===== src/rtl/sram_ctrl_pkg.sv =====
// Shared definitions for the SRAM access sequencer: state encodings and strobe counter width.
package sram_ctrl_pkg;

  localparam int CNT_W = 4;

  typedef logic [CNT_W-1:0] cnt_t;

  typedef enum logic [1:0] {
    ST_IDLE   = 2'd0,
    ST_SETUP  = 2'd1,
    ST_STROBE = 2'd2,
    ST_HOLD   = 2'd3
  } state_t;

endpackage


===== src/rtl/sram_strobe_timer.sv =====
// Strobe-width down-counter: load on entry to STROBE, count down to zero and stop there.
module sram_strobe_timer
  import sram_ctrl_pkg::*;
(
  input  logic CLK,
  input  logic RST_bar,
  input  logic load,
  input  cnt_t load_val,
  output logic zero
);

  cnt_t cnt;

  always_ff @(posedge CLK or negedge RST_bar) begin
    if (!RST_bar) begin
      cnt <= '0;
    end else if (load) begin
      cnt <= load_val;
    end else if (cnt != '0) begin
      cnt <= cnt - cnt_t'(1);
    end
  end

  assign zero = (cnt == '0);

endmodule


===== src/rtl/sram_ctrl.sv =====
// Valid/ready to asynchronous 8-bit SRAM sequencer (setup, strobe, hold, idle).
// Build option: SRAM_CTRL_WRITE_ACK_EN makes writes pulse rsp_valid in HOLD as reads do.
//
//   state  | meaning
//   IDLE   | strobes high, req_ready high, waiting for a request
//   SETUP  | CS_bar low, address/data settling before the strobe
//   STROBE | WE_bar (write) or OE_bar (read) low for WAIT_STATES+1 cycles
//   HOLD   | strobe released, CS_bar still low, response pulse
module sram_ctrl
  import sram_ctrl_pkg::*;
#(
  parameter int ADDR_WIDTH  = 15,
  parameter int WAIT_STATES = 1
) (
  input  logic                  CLK,
  input  logic                  RST_bar,
  input  logic                  req_valid,
  output logic                  req_ready,
  input  logic                  req_we,
  input  logic [ADDR_WIDTH-1:0] req_addr,
  input  logic [7:0]            req_wdata,
  output logic                  rsp_valid,
  output logic [7:0]            rsp_rdata,
  output logic [ADDR_WIDTH-1:0] MEM_A,
  output logic [7:0]            MEM_D,
  input  logic [7:0]            MEM_Q,
  output logic                  MEM_CS_bar,
  output logic                  MEM_WE_bar,
  output logic                  MEM_OE_bar
);

`ifdef SRAM_CTRL_WRITE_ACK_EN
  localparam bit WRITE_ACK = 1'b1;
`else
  localparam bit WRITE_ACK = 1'b0;
`endif

  state_t state, state_nxt;
  logic   we_q;
  logic   accept;
  logic   cnt_zero;
  logic   strobe_done;
  logic   cs_bar_nxt, we_bar_nxt, oe_bar_nxt;

  assign req_ready   = (state == ST_IDLE);
  assign accept      = req_valid && req_ready;
  assign strobe_done = (state == ST_STROBE) && cnt_zero;

  sram_strobe_timer u_timer (
    .CLK      (CLK),
    .RST_bar  (RST_bar),
    .load     (state == ST_SETUP),
    .load_val (cnt_t'(WAIT_STATES)),
    .zero     (cnt_zero)
  );

  always_ff @(posedge CLK or negedge RST_bar) begin
    if (!RST_bar) begin
      state <= ST_IDLE;
    end else begin
      state <= state_nxt;
    end
  end

  // Strobe levels are decoded from the next state so the pins themselves are flops.
  always_comb begin
    state_nxt  = state;
    cs_bar_nxt = 1'b1;
    we_bar_nxt = 1'b1;
    oe_bar_nxt = 1'b1;
    unique case (state)
      ST_IDLE:   if (req_valid) state_nxt = ST_SETUP;
      ST_SETUP:  state_nxt = ST_STROBE;
      ST_STROBE: if (cnt_zero) state_nxt = ST_HOLD;
      ST_HOLD:   state_nxt = ST_IDLE;
      default:   state_nxt = ST_IDLE;
    endcase
    if (state_nxt != ST_IDLE) cs_bar_nxt = 1'b0;
    if (state_nxt == ST_STROBE) begin
      we_bar_nxt = !we_q;
      oe_bar_nxt = we_q;
    end
  end

  always_ff @(posedge CLK or negedge RST_bar) begin
    if (!RST_bar) begin
      we_q       <= 1'b0;
      MEM_A      <= '0;
      MEM_D      <= '0;
      MEM_CS_bar <= 1'b1;
      MEM_WE_bar <= 1'b1;
      MEM_OE_bar <= 1'b1;
      rsp_valid  <= 1'b0;
      rsp_rdata  <= '0;
    end else begin
      if (accept) begin
        we_q  <= req_we;
        MEM_A <= req_addr;
        MEM_D <= req_wdata;
      end
      MEM_CS_bar <= cs_bar_nxt;
      MEM_WE_bar <= we_bar_nxt;
      MEM_OE_bar <= oe_bar_nxt;
      rsp_valid  <= strobe_done && (!we_q || WRITE_ACK);
      if (strobe_done && !we_q) rsp_rdata <= MEM_Q;
    end
  end

endmodule

===== config.mk =====
export PLATFORM = asap7
export DESIGN_NAME = sram_ctrl
export DESIGN_NICKNAME = d
export VERILOG_FILES = /design/src/rtl/sram_ctrl_pkg.sv /design/src/rtl/sram_strobe_timer.sv /design/src/rtl/sram_ctrl.sv
export SDC_FILE = /design/constraint.sdc
export NUM_CORES = 1
export LEC_CHECK = 0
export BUFFER_PORTS_ARGS = -buffer_cell BUFx2_ASAP7_75t_R
export CAP_MARGIN = 20
export CORE_UTILIZATION = 47
export CORNER = WC
export CTS_BUF_LIST = BUFx16f_ASAP7_75t_R
export CTS_CLUSTER_DIAMETER = 50
export DETAILED_ROUTE_END_ITERATION = 12
export PLACE_DENSITY_LB_ADDON = 0.08
export RECOVER_POWER = 100
export SETUP_SLACK_MARGIN = 2.0
export SLEW_MARGIN = 20
export SYNTH_ARGS = -nofsm -noshare
export SYNTH_HDL_FRONTEND = slang
export SYNTH_HIERARCHICAL = 1
export SYNTH_MINIMUM_KEEP_SIZE = 0
export SYNTH_SLANG_ARGS = --single-unit

===== constraint.sdc =====
# times in ps, capacitances in fF
create_clock -name CLK -period 320 [get_ports CLK]
set_input_delay 48 -clock CLK [delete_from_list [all_inputs] [get_ports CLK]]
set_output_delay 48 -clock CLK [all_outputs]
set_load 1 [all_outputs]

==> results of run 1 <==
state kept, by name (all words and copies together) (netlist names):
signal       count
MEM_A           15
MEM_CS_bar       1
MEM_D            8
MEM_OE_bar       1
MEM_WE_bar       1
rsp_rdata        8
rsp_valid        1
state            2
u_timer/cnt      4
we_q             1
worst min path at each step:
stage / start / cells past startpoint / slack [ps] / endpoint
final: RST_bar / 1 / 22 / MEM_A[13]
after global routing: RST_bar / 1 / 26 / MEM_A[13]
after CTS: RST_bar / 1 / 25 / MEM_A[13]
after detailed placement: RST_bar / 1 / 85 / MEM_A[13]
after global placement: RST_bar / 1 / 85 / MEM_A[13]
after floorplan: RST_bar / 0 / 5 / MEM_CS_bar
power groups by stage:
stage / clock, mW / combinational (mW) / sequential [mW]
floorplan: 0 / 0.212 / 0.229
global placement: 0 / 0.297 / 0.224
detailed placement: 0 / 0.298 / 0.225
CTS: 0.132 / 0.306 / 0.222
global route: 0.136 / 0.345 / 0.226
finish: 0.132 / 0.328 / 0.223
synthesized netlist by cell type:
master,instances,area (um2)
DFFASRHQNx1,42,15.9
INVx1,42,1.84
AND2x2,24,2.10
AO21x2,19,1.94
AO21x1,16,1.40
AND5x1,9,1.05
OA21x2,4,0.408
BUFx12f,3,0.787
BUFx2,3,0.219
NAND2x1,3,0.262
OR2x2,3,0.262
BUFx3,2,0.175
INVx2,2,0.117
OA211x2,2,0.233
OR3x1,2,0.175
TIEHIx1,2,0.0875
AND3x4,1,0.204
AND4x1,1,0.102
AO221x2,1,0.160
AOI22x1,1,0.146
INVx3,1,0.0729
NAND3x1,1,0.160
NOR2x1,1,0.0875
OAI21x1,1,0.117
OR4x1,1,0.102
TIELOx1,1,0.0437
XOR2x2,1,0.160
logic make-up after synthesis:
logic type      count (synthesis)  share of synthesized area [%]
buf+inv                        53                           11.3
simple gates                   46                           15.9
compound gates                 44                           15.5
flops                          42                           56.2
other cells                     3                          0.463
xor+xnor                        1                          0.566
repair_timing:
action | in CTS | in global routing
setup buffers | 2 | 8
gates cloned | 0 | 2
gates resized for setup | 3 | 10
setup endpoints to repair | 20 | 26
pin swaps | 0 | 5
per-layer routing:
metal	track usage, %	share of wire [%]	vias to the layer above	routed length (um)
M1	-	-	835	-
M2	16.2	40	1131	220
M3	12.7	45	150	252
M4	2.99	9.4	42	52
M5	3.30	5.1	0	28
M6	0	0	0	0
M7	0	0	-	0
layout make-up:
type | count | area (um2)
Fill cell | 342 | 17.7
Sequential cell | 42 | 15.9
Multi-Input combinational cell | 92 | 9.67
Timing Repair Buffer | 100 | 7.63
Inverter | 45 | 2.06
Tie cell | 46 | 2.01
Tap cell | 56 | 1.63
Clock buffer | 5 | 1.60
Clock inverter | 3 | 0.160
per-stage QoR:
step / setup slack [ps] / hold WS [ps]
global placement: -3.05 / 84.6
floorplan: -11.9 / 5.16
detailed placement: -7.30 / 84.7
CTS: 0.359 / 24.7
global route: -1.86 / 25.7
finish: 5.76 / 21.9
==> results.json, run 1 <==
{
  "critPathTopFamily": "flip-flops",
  "core_area_um2": 58.4,
  "hold_violations": 0,
  "final-setup-viol-count": 0,
  "crit_cells": 3,
  "cts_tree": "built",
  "drv_slew": 0,
  "power.share.clock_pct": 19.3,
  "die_area_um2": 95.3,
  "area_delta_synth_final_pct": 43.6,
  "grt_pass1_vias": 1967,
  "grt_overflow": 0,
  "layout_commonest_cell": "BUFx2",
  "p_sw_uw": 213,
  "wl_per_cell_um": 1.42,
  "swShare_pct": 31.2,
  "reg2reg_depth": 7,
  "finalCritPeriodShare_pct": 98.2,
  "hold_class": "in -> async",
  "seq_area_frac_synth_pct": 56.2,
  "clock-root-buffer": "BUFx16f",
  "crit_start": "state[1]",
  "total_power_uw": 682,
  "yosys_register_bits": 42,
  "ant_nets": 0,
  "layout_common_cells": "91 x BUFx2, 43 x TIEHIx1, 42 x DFFASRHQNx1, 42 x INVx1, 24 x AND2x2",
  "die_x_um": 9.76,
  "fin_nets": 367,
  "slew_headroom_pct": 45.8,
  "peakVddDrop_uv": 4610,
  "crit_path_cell_trace": "BUFx6f > AND2x2 > BUFx2",
  "rsz0062_at_grt": "yes",
  "drt_first_iter_violations": 38,
  "ys_warn_count": 33,
  "rows": 28,
  "n_antenna_cell": 0,
  "place_congestion": 0.526,
  "io_pins": 71,
  "clk_latency_ps": 55,
  "vias": 2158,
  "fin_util_pct": 69.7,
  "start_util_pct": 48.5,
  "syn-instance-count": 189,
  "grt_max_degree": 26,
  "postPlaceCellArea_um2": 37.4,
  "p_int_uw": 469,
  "critPathRequiredTime_ps": 272,
  "htree_levels": 2,
  "crit_path_end_kind": "output port",
  "cts-buffers-inserted": 5,
  "critPathBufInv": 2,
  "outcome": "completed",
  "first_pass_iters": 3,
  "vias_per_cell": 5.55,
  "comb_power_share_pct": 48.1,
  "drc": 0,
  "dp_cells": 369,
  "wl_um": 554,
  "p_per_area_nw_per_um2": 16800,
  "worstReg2RegStart": "state[0]",
  "worst-r2r-setup-slack_ps": 7,
  "netlist_area_um2": 28.3,
  "seqPwrFrac_pct": 32.6,
  "hpwlAfterDp_um": 411,
  "grt_use_total_pct": 7.10,
  "worstSetupPathType": "reg -> out",
  "drv_cap": 0,
  "worst_pin_slew_ps": 174,
  "crit_path_end": "req_ready",
  "synth.avg_cell_area_um2": 0.150,
  "r2r_end": "u_timer/cnt[2]",
  "clockBufferDepth": 2,
  "critPathArrivalTime_ps": 266,
  "start_kind": "register",
  "finalCriticalPeriod_ps": 314,
  "cp_max_fo": 6,
  "hold_buffers": 0,
  "finClkSkew_ps": 2.38,
  "instances_no_fill": 389,
  "io_buffers": 70,
  "final.setup.tns_ps": 0,
  "finalInstanceArea_um2": 40.7,
  "die_y_um": 9.76,
  "ys_types": 27,
  "drive_above_1_share_pct": 51.7,
  "grt_first_pass_wirelength_um": 865,
  "clk_pin_slew_ps": 15,
  "crit_slowest_cell": "DFFASRHQNx1",
  "max_stage_delay_ps": 105,
  "cellLeakagePower_nw": 411,
  "numClockSinks": 42,
  "fmax_ghz": 3.18
}
Power figures use the tool's default switching activity.
==> run 2, diff against run 1 <==
--- a/config.mk
+++ b/config.mk
@@ -7,7 +7,7 @@
 export LEC_CHECK = 0
 export BUFFER_PORTS_ARGS = -buffer_cell BUFx2_ASAP7_75t_R
 export CAP_MARGIN = 20
-export CORE_UTILIZATION = 47
+export CORE_UTILIZATION = 46
 export CORNER = WC
 export CTS_BUF_LIST = BUFx16f_ASAP7_75t_R
 export CTS_CLUSTER_DIAMETER = 50
@@ -18,6 +18,4 @@
 export SLEW_MARGIN = 20
 export SYNTH_ARGS = -nofsm -noshare
 export SYNTH_HDL_FRONTEND = slang
-export SYNTH_HIERARCHICAL = 1
-export SYNTH_MINIMUM_KEEP_SIZE = 0
 export SYNTH_SLANG_ARGS = --single-unit
==> run 2 against run 1 <==
- clock skew decreased by 0.099 ps
- maximum frequency rose by 0.83%
- sequential cell count stayed put
- core utilization fell by 3.5 points
- register-to-register slack is essentially flat
- clock power hardly changed
- critical path depth unchanged
- non-clock buffer count decreased by 13
- worst setup slack gained 2.6 ps
- critical path type is now reg -> reg
- largest cell class unchanged
==> results.json, run 2 <==
{
  "critPathArrivalTime_ps": 334,
  "rows": 28,
  "io_buffers": 70,
  "synth_common_cells": "42 x DFFASRHQNx1, 40 x INVx1, 24 x AND2x2",
  "n_antenna_cell": 0,
  "yosysTopAreaCell": "DFFASRHQNx1",
  "first_pass_iters": 2,
  "worst-r2r-setup-slack_ps": 8,
  "final-setup-viol-count": 0,
  "synthTopCellsByArea": "DFFASRHQNx1 58%, AND2x2 7.6%, INVx1 6.3%",
  "finClkSkew_ps": 2.28,
  "area_delta_synth_final_pct": 39.2,
  "grt_overflow": 0,
  "hold_class": "in -> async",
  "outcome": "completed",
  "ys_types": 25,
  "worst_pin_slew_ps": 161,
  "p_per_area_nw_per_um2": 16100,
  "wl_per_cell_um": 1.40,
  "largest_reg_flops": 15,
  "hold_buffers": 0,
  "vias": 2024,
  "layout_setup_ws_ps": 8.35,
  "synth_most_common_cell": "DFFASRHQNx1",
  "clk_pin_slew_ps": 15,
  "clk_latency_ps": 54,
  "start_util_pct": 47.5,
  "die_x_um": 9.74,
  "peakVddDrop_uv": 5840,
  "finalCritPeriodShare_pct": 97.4,
  "seq_area_frac_synth_pct": 57.8,
  "m4_usage_pct": 3.25,
  "drc": 0,
  "place_congestion": 0.519,
  "netlist_area_um2": 27.6,
  "layout_commonest_cell": "BUFx2",
  "yosys_register_bits": 42,
  "clockBufferDepth": 2,
  "cellLeakagePower_nw": 394,
  "clock-root-buffer": "BUFx16f",
  "synth_comb_area_leader": "simple AND/OR/NAND/NOR gates",
  "synth-simple-area-share_pct": 17.3,
  "numClockSinks": 42,
  "core_area_um2": 58.0,
  "multi_input_area_um2": 8.79,
  "synth_compound_gate_area_share_pct": 13.6,
  "finalCriticalPeriod_ps": 312,
  "drv_slew": 0,
  "drt_first_iter_violations": 17,
  "fin_util_pct": 66.2,
  "grt_first_pass_wirelength_um": 813,
  "reg_top3": "MEM_A x15, MEM_D x8, rsp_rdata x8",
  "worstSetupPathType": "reg -> reg",
  "slew_headroom_pct": 49.7,
  "ant_nets": 0,
  "drv_cap": 0,
  "rsz0062_at_grt": "yes",
  "hold_violations": 0,
  "fin_nets": 344,
  "grt_use_total_pct": 6.62,
  "synth.avg_cell_area_um2": 0.153,
  "async_reset_ff_share_pct": 100,
  "hpwlAfterDp_um": 392,
  "start_kind": "register",
  "grt.busiest_layer": "M2",
  "wl_um": 513,
  "synth-main-ff-cell": "DFFASRHQNx1",
  "regMostFlops": "MEM_A",
  "die_area_um2": 94.8,
  "cp_max_fo": 5,
  "grt_pass1_vias": 1842,
  "seq_area_um2": 15.9,
  "grtUsagem3_pct": 12.0,
  "die_y_um": 9.74,
  "fmax_ghz": 3.21,
  "cts-buffers-inserted": 5,
  "crit_slowest_cell": "DFFASRHQNx1",
  "vias_per_cell": 5.53,
  "critPathRequiredTime_ps": 343,
  "drive_above_1_share_pct": 47.4,
  "ys_warn_count": 1,
  "io_pins": 71,
  "crit_path_cell_trace": "AND4x2 > AND5x1 > AO21x2",
  "final.setup.tns_ps": 0,
  "place_ws_ps": 8.84,
  "crit_path_end_kind": "register",
  "htree_levels": 2,
  "synth_top_area_share_pct": 57.8,
  "synthAdderAreaFrac_pct": 0,
  "grt_max_degree": 26,
  "synth_xor_area_share_pct": 0.582,
  "cts_tree": "built",
  "layout_common_cells": "81 x BUFx2, 42 x DFFASRHQNx1, 42 x TIEHIx1",
  "max_stage_delay_ps": 109,
  "fillCellCount": 350,
  "grt_use_m2_pct": 14.2,
  "syn-instance-count": 180
}
-- run 2: layout make-up --
type	instances	share of cell area [%]
inverter	42	4.87
tap	56	4.26
multi-input combinational	89	22.9
sequential	42	41.5
tie	42	4.79
clock inverter	3	0.418
clock buffer	5	4.18
timing repair buffer	87	17.1
-- run 2: worst paths after layout --
kind | startpoint | to | cells after the start
setup / recovery | u_timer.cnt[0] | rsp_rdata[7] | 3
hold / removal | RST_bar | MEM_A[4] | 1
setup reg to reg | u_timer.cnt[0] | rsp_rdata[7] | 3
hold reg to reg | MEM_A[10] | MEM_A[10] | 2
max in group asynchronous | RST_bar | u_timer.cnt[0] | 2
min in group CLK | req_wdata[5] | MEM_D[5] | 3
-- run 2: where the power goes --
part	leakage, nW	total [mW]	switching (mW)	internal (mW)
clock	37.1	0.131	0.0446	0.0858
sequential	96.9	0.215	0.0181	0.197
combinational	260	0.272	0.125	0.146
total	394	0.618	0.188	0.429
-- run 2: per-stage QoR --
| step | cell area [um2] | power (mW) | hold WS [ps] | instances |
|---|---|---|---|---|
| after floorplan | 29.3 | 0.407 | 5.16 | 221 |
| after global placement | 36.0 | 0.478 | 80.4 | 352 |
| after detailed placement | 36.0 | 0.479 | 81.8 | 352 |
| after CTS | 38.0 | 0.615 | 20.9 | 362 |
| after global routing | 38.4 | 0.639 | 23.6 | 366 |
| final | 38.4 | 0.618 | 17.5 | 366 |
-- run 2: cell families (layout without fill, tap and decap cells) --
family | Yosys count | in the layout
buf+inv | 49 | 137
other cells | 1 | 42
compound gates | 39 | 39
xor+xnor | 1 | 1
flops | 42 | 42
simple gates | 48 | 49
-- run 2: what timing repair did --
item,CTS,global route
pin swaps,0,2
cloned,0,1
setup endpoints to repair,1,12
setup buffers,2,3
resized for setup,2,1
-- run 2: layer usage --
metal,routed length [um],up-vias
M3,236,139
M1,-,783
M5,30,0
M4,59,44
M6,0,0
M7,0,-
M2,187,1058
-- run 2: critical path: cells and delay by family (launching register included) --
family | cells | cell delay [ps]
AOI/OAI and AO/OA | 1 | 27
DFF | 1 | 109
and+or+nand+nor | 2 | 144
==> run 3, diff against run 2 <==
--- a/config.mk
+++ b/config.mk
@@ -13,7 +13,6 @@
 export CTS_CLUSTER_DIAMETER = 50
 export DETAILED_ROUTE_END_ITERATION = 12
 export PLACE_DENSITY_LB_ADDON = 0.08
-export RECOVER_POWER = 100
 export SETUP_SLACK_MARGIN = 2.0
 export SLEW_MARGIN = 20
 export SYNTH_ARGS = -nofsm -noshare
==> run 3 against run 2 <==
- via count unchanged
- total power about the same
- first-iteration DRC count is the same
- largest power group unchanged
- largest cell class unchanged
- clock power about the same
- clock skew unchanged
- hold slack better by 0.14 ps
- routed wire length did not move
- register-to-register slack about the same
- critical endpoint unchanged
- critical path type unchanged
==> results.json, run 3 (synthesis results as in run 2) <==
{
  "crit_path_end_kind": "register",
  "finalCritPeriodShare_pct": 97.4,
  "cellLeakagePower_nw": 395,
  "first_pass_iters": 2,
  "layout_common_cells": "80 x BUFx2, 42 x DFFASRHQNx1, 42 x TIEHIx1",
  "worstReg2RegStart": "u_timer.cnt[0]",
  "io_buffers": 70,
  "largest_reg_flops": 15,
  "clockBufferDepth": 2,
  "n_antenna_cell": 0,
  "wl_m3_um": 236,
  "p_int_uw": 429,
  "dp_cells": 352,
  "crit_start": "u_timer.cnt[0]",
  "place_congestion": 0.519,
  "start_util_pct": 47.5,
  "die_x_um": 9.74,
  "wl_m2_um": 187,
  "p_per_area_nw_per_um2": 16100,
  "outcome": "completed",
  "m4WireLength_um": 59,
  "layout_commonest_cell": "BUFx2",
  "final-setup-viol-count": 0,
  "die_area_um2": 94.8,
  "clk_pin_slew_ps": 15,
  "hold_class": "in -> async",
  "numClockSinks": 42,
  "vias": 2024,
  "max_stage_delay_ps": 109,
  "cts-buffers-inserted": 5,
  "io_pins": 71,
  "finalInstanceArea_um2": 38.4,
  "finClkSkew_ps": 2.28,
  "core_area_um2": 58.0,
  "ant_nets": 0,
  "grt_use_m2_pct": 14.2,
  "fmax_ghz": 3.21,
  "peakVddDrop_uv": 5840,
  "crit_slowest_cell": "DFFASRHQNx1",
  "hpwlAfterDp_um": 392,
  "p_sw_uw": 188,
  "place_ws_ps": 8.84,
  "fin_util_pct": 66.2,
  "rsz0062_at_grt": "yes",
  "comb_power_share_pct": 44.0,
  "fin_nets": 344,
  "cp_max_fo": 5,
  "grt.busiest_layer": "M2",
  "grt_first_pass_wirelength_um": 813,
  "area_delta_synth_final_pct": 39.4,
  "total_power_uw": 618,
  "grt_max_degree": 26,
  "grt_use_total_pct": 6.62,
  "worstSetupPathType": "reg -> reg",
  "regMostFlops": "MEM_A",
  "seqPwrFrac_pct": 34.8,
  "htree_levels": 2,
  "drive_above_1_share_pct": 47.4,
  "swShare_pct": 30.4,
  "slew_headroom_pct": 49.5,
  "grtUsagem3_pct": 12.0,
  "worst_pin_slew_ps": 162,
  "drv_slew": 0,
  "critPathArrivalTime_ps": 334,
  "layout_setup_ws_ps": 8.35,
  "drc": 0,
  "clk_latency_ps": 54,
  "grt_pass1_vias": 1842,
  "drt_first_iter_violations": 17,
  "wl_per_cell_um": 1.40,
  "timing.hold.ws_ps": 17.7,
  "crit_path_cell_trace": "AND4x2 > AND5x1 > AO21x2",
  "hold_violations": 0,
  "power.share.clock_pct": 21.1,
  "rows": 28,
  "die_y_um": 9.74,
  "wl_um": 513,
  "postPlaceCellArea_um2": 36.0,
  "reg_top3": "MEM_A x15, MEM_D x8, rsp_rdata x8",
  "drv_cap": 0,
  "instances_no_fill": 366,
  "final.setup.tns_ps": 0,
  "grt_overflow": 0,
  "clock-root-buffer": "BUFx16f",
  "vias_per_cell": 5.53,
  "m4_usage_pct": 3.25,
  "start_kind": "register",
  "finalCriticalPeriod_ps": 312,
  "cts_tree": "built",
  "critPathRequiredTime_ps": 343
}
[run 3: cell types whose count changed in the layout (fill, tap and decap cells not counted)]
cell / delta
BUFx2: -1
BUFx5: +1
[run 3: layout make-up]
class,instances,area (um2)
Clock buffer,5,1.60
Tie cell,42,1.84
Multi-Input combinational cell,89,8.79
Fill cell,350,19.6
Tap cell,56,1.63
Clock inverter,3,0.160
Inverter,42,1.87
Sequential cell,42,15.9
Timing Repair Buffer,87,6.59
[run 3: path summary, 6_finish.rpt]
path	to	slack (ps)	cells past startpoint
max in group asynchronous	MEM_A[11]	182	2
worst min register to register	MEM_A[10]	102	2
worst max-delay path	rsp_rdata[7]	8	3
worst min-delay path	MEM_A[4]	18	1
worst max register to register	rsp_rdata[7]	8	3
min in group CLK	MEM_D[5]	50	3
[run 3: routing by layer]
metal / share of wire [%] / vias up
M1: - / 783
M2: 36 / 1058
M3: 46 / 139
M4: 12 / 44
M5: 5.8 / 0
M6: 0 / 0
M7: 0 / -
[run 3: power groups by stage]
stage / combinational (mW) / sequential (mW) / clock [mW]
2_1_floorplan: 0.188 / 0.219 / 0
3_3_place_gp: 0.259 / 0.219 / 0
3_5_place_dp: 0.260 / 0.219 / 0
4_1_cts: 0.268 / 0.215 / 0.132
5_1_grt: 0.287 / 0.218 / 0.135
6_report: 0.272 / 0.215 / 0.131
[run 3: repair_timing]
item	in CTS	in global routing
hold buffers	0	0
setup endpoints to repair	1	12
setup buffers	2	3
pin swaps	0	2
gates resized for setup	2	1
cloned	0	1
[run 3: critical path: cells and delay by family, from the launching register on]
kind            cells  cell delay (ps)
flops               1              109
compound gates      1               27
simple gates        2              144
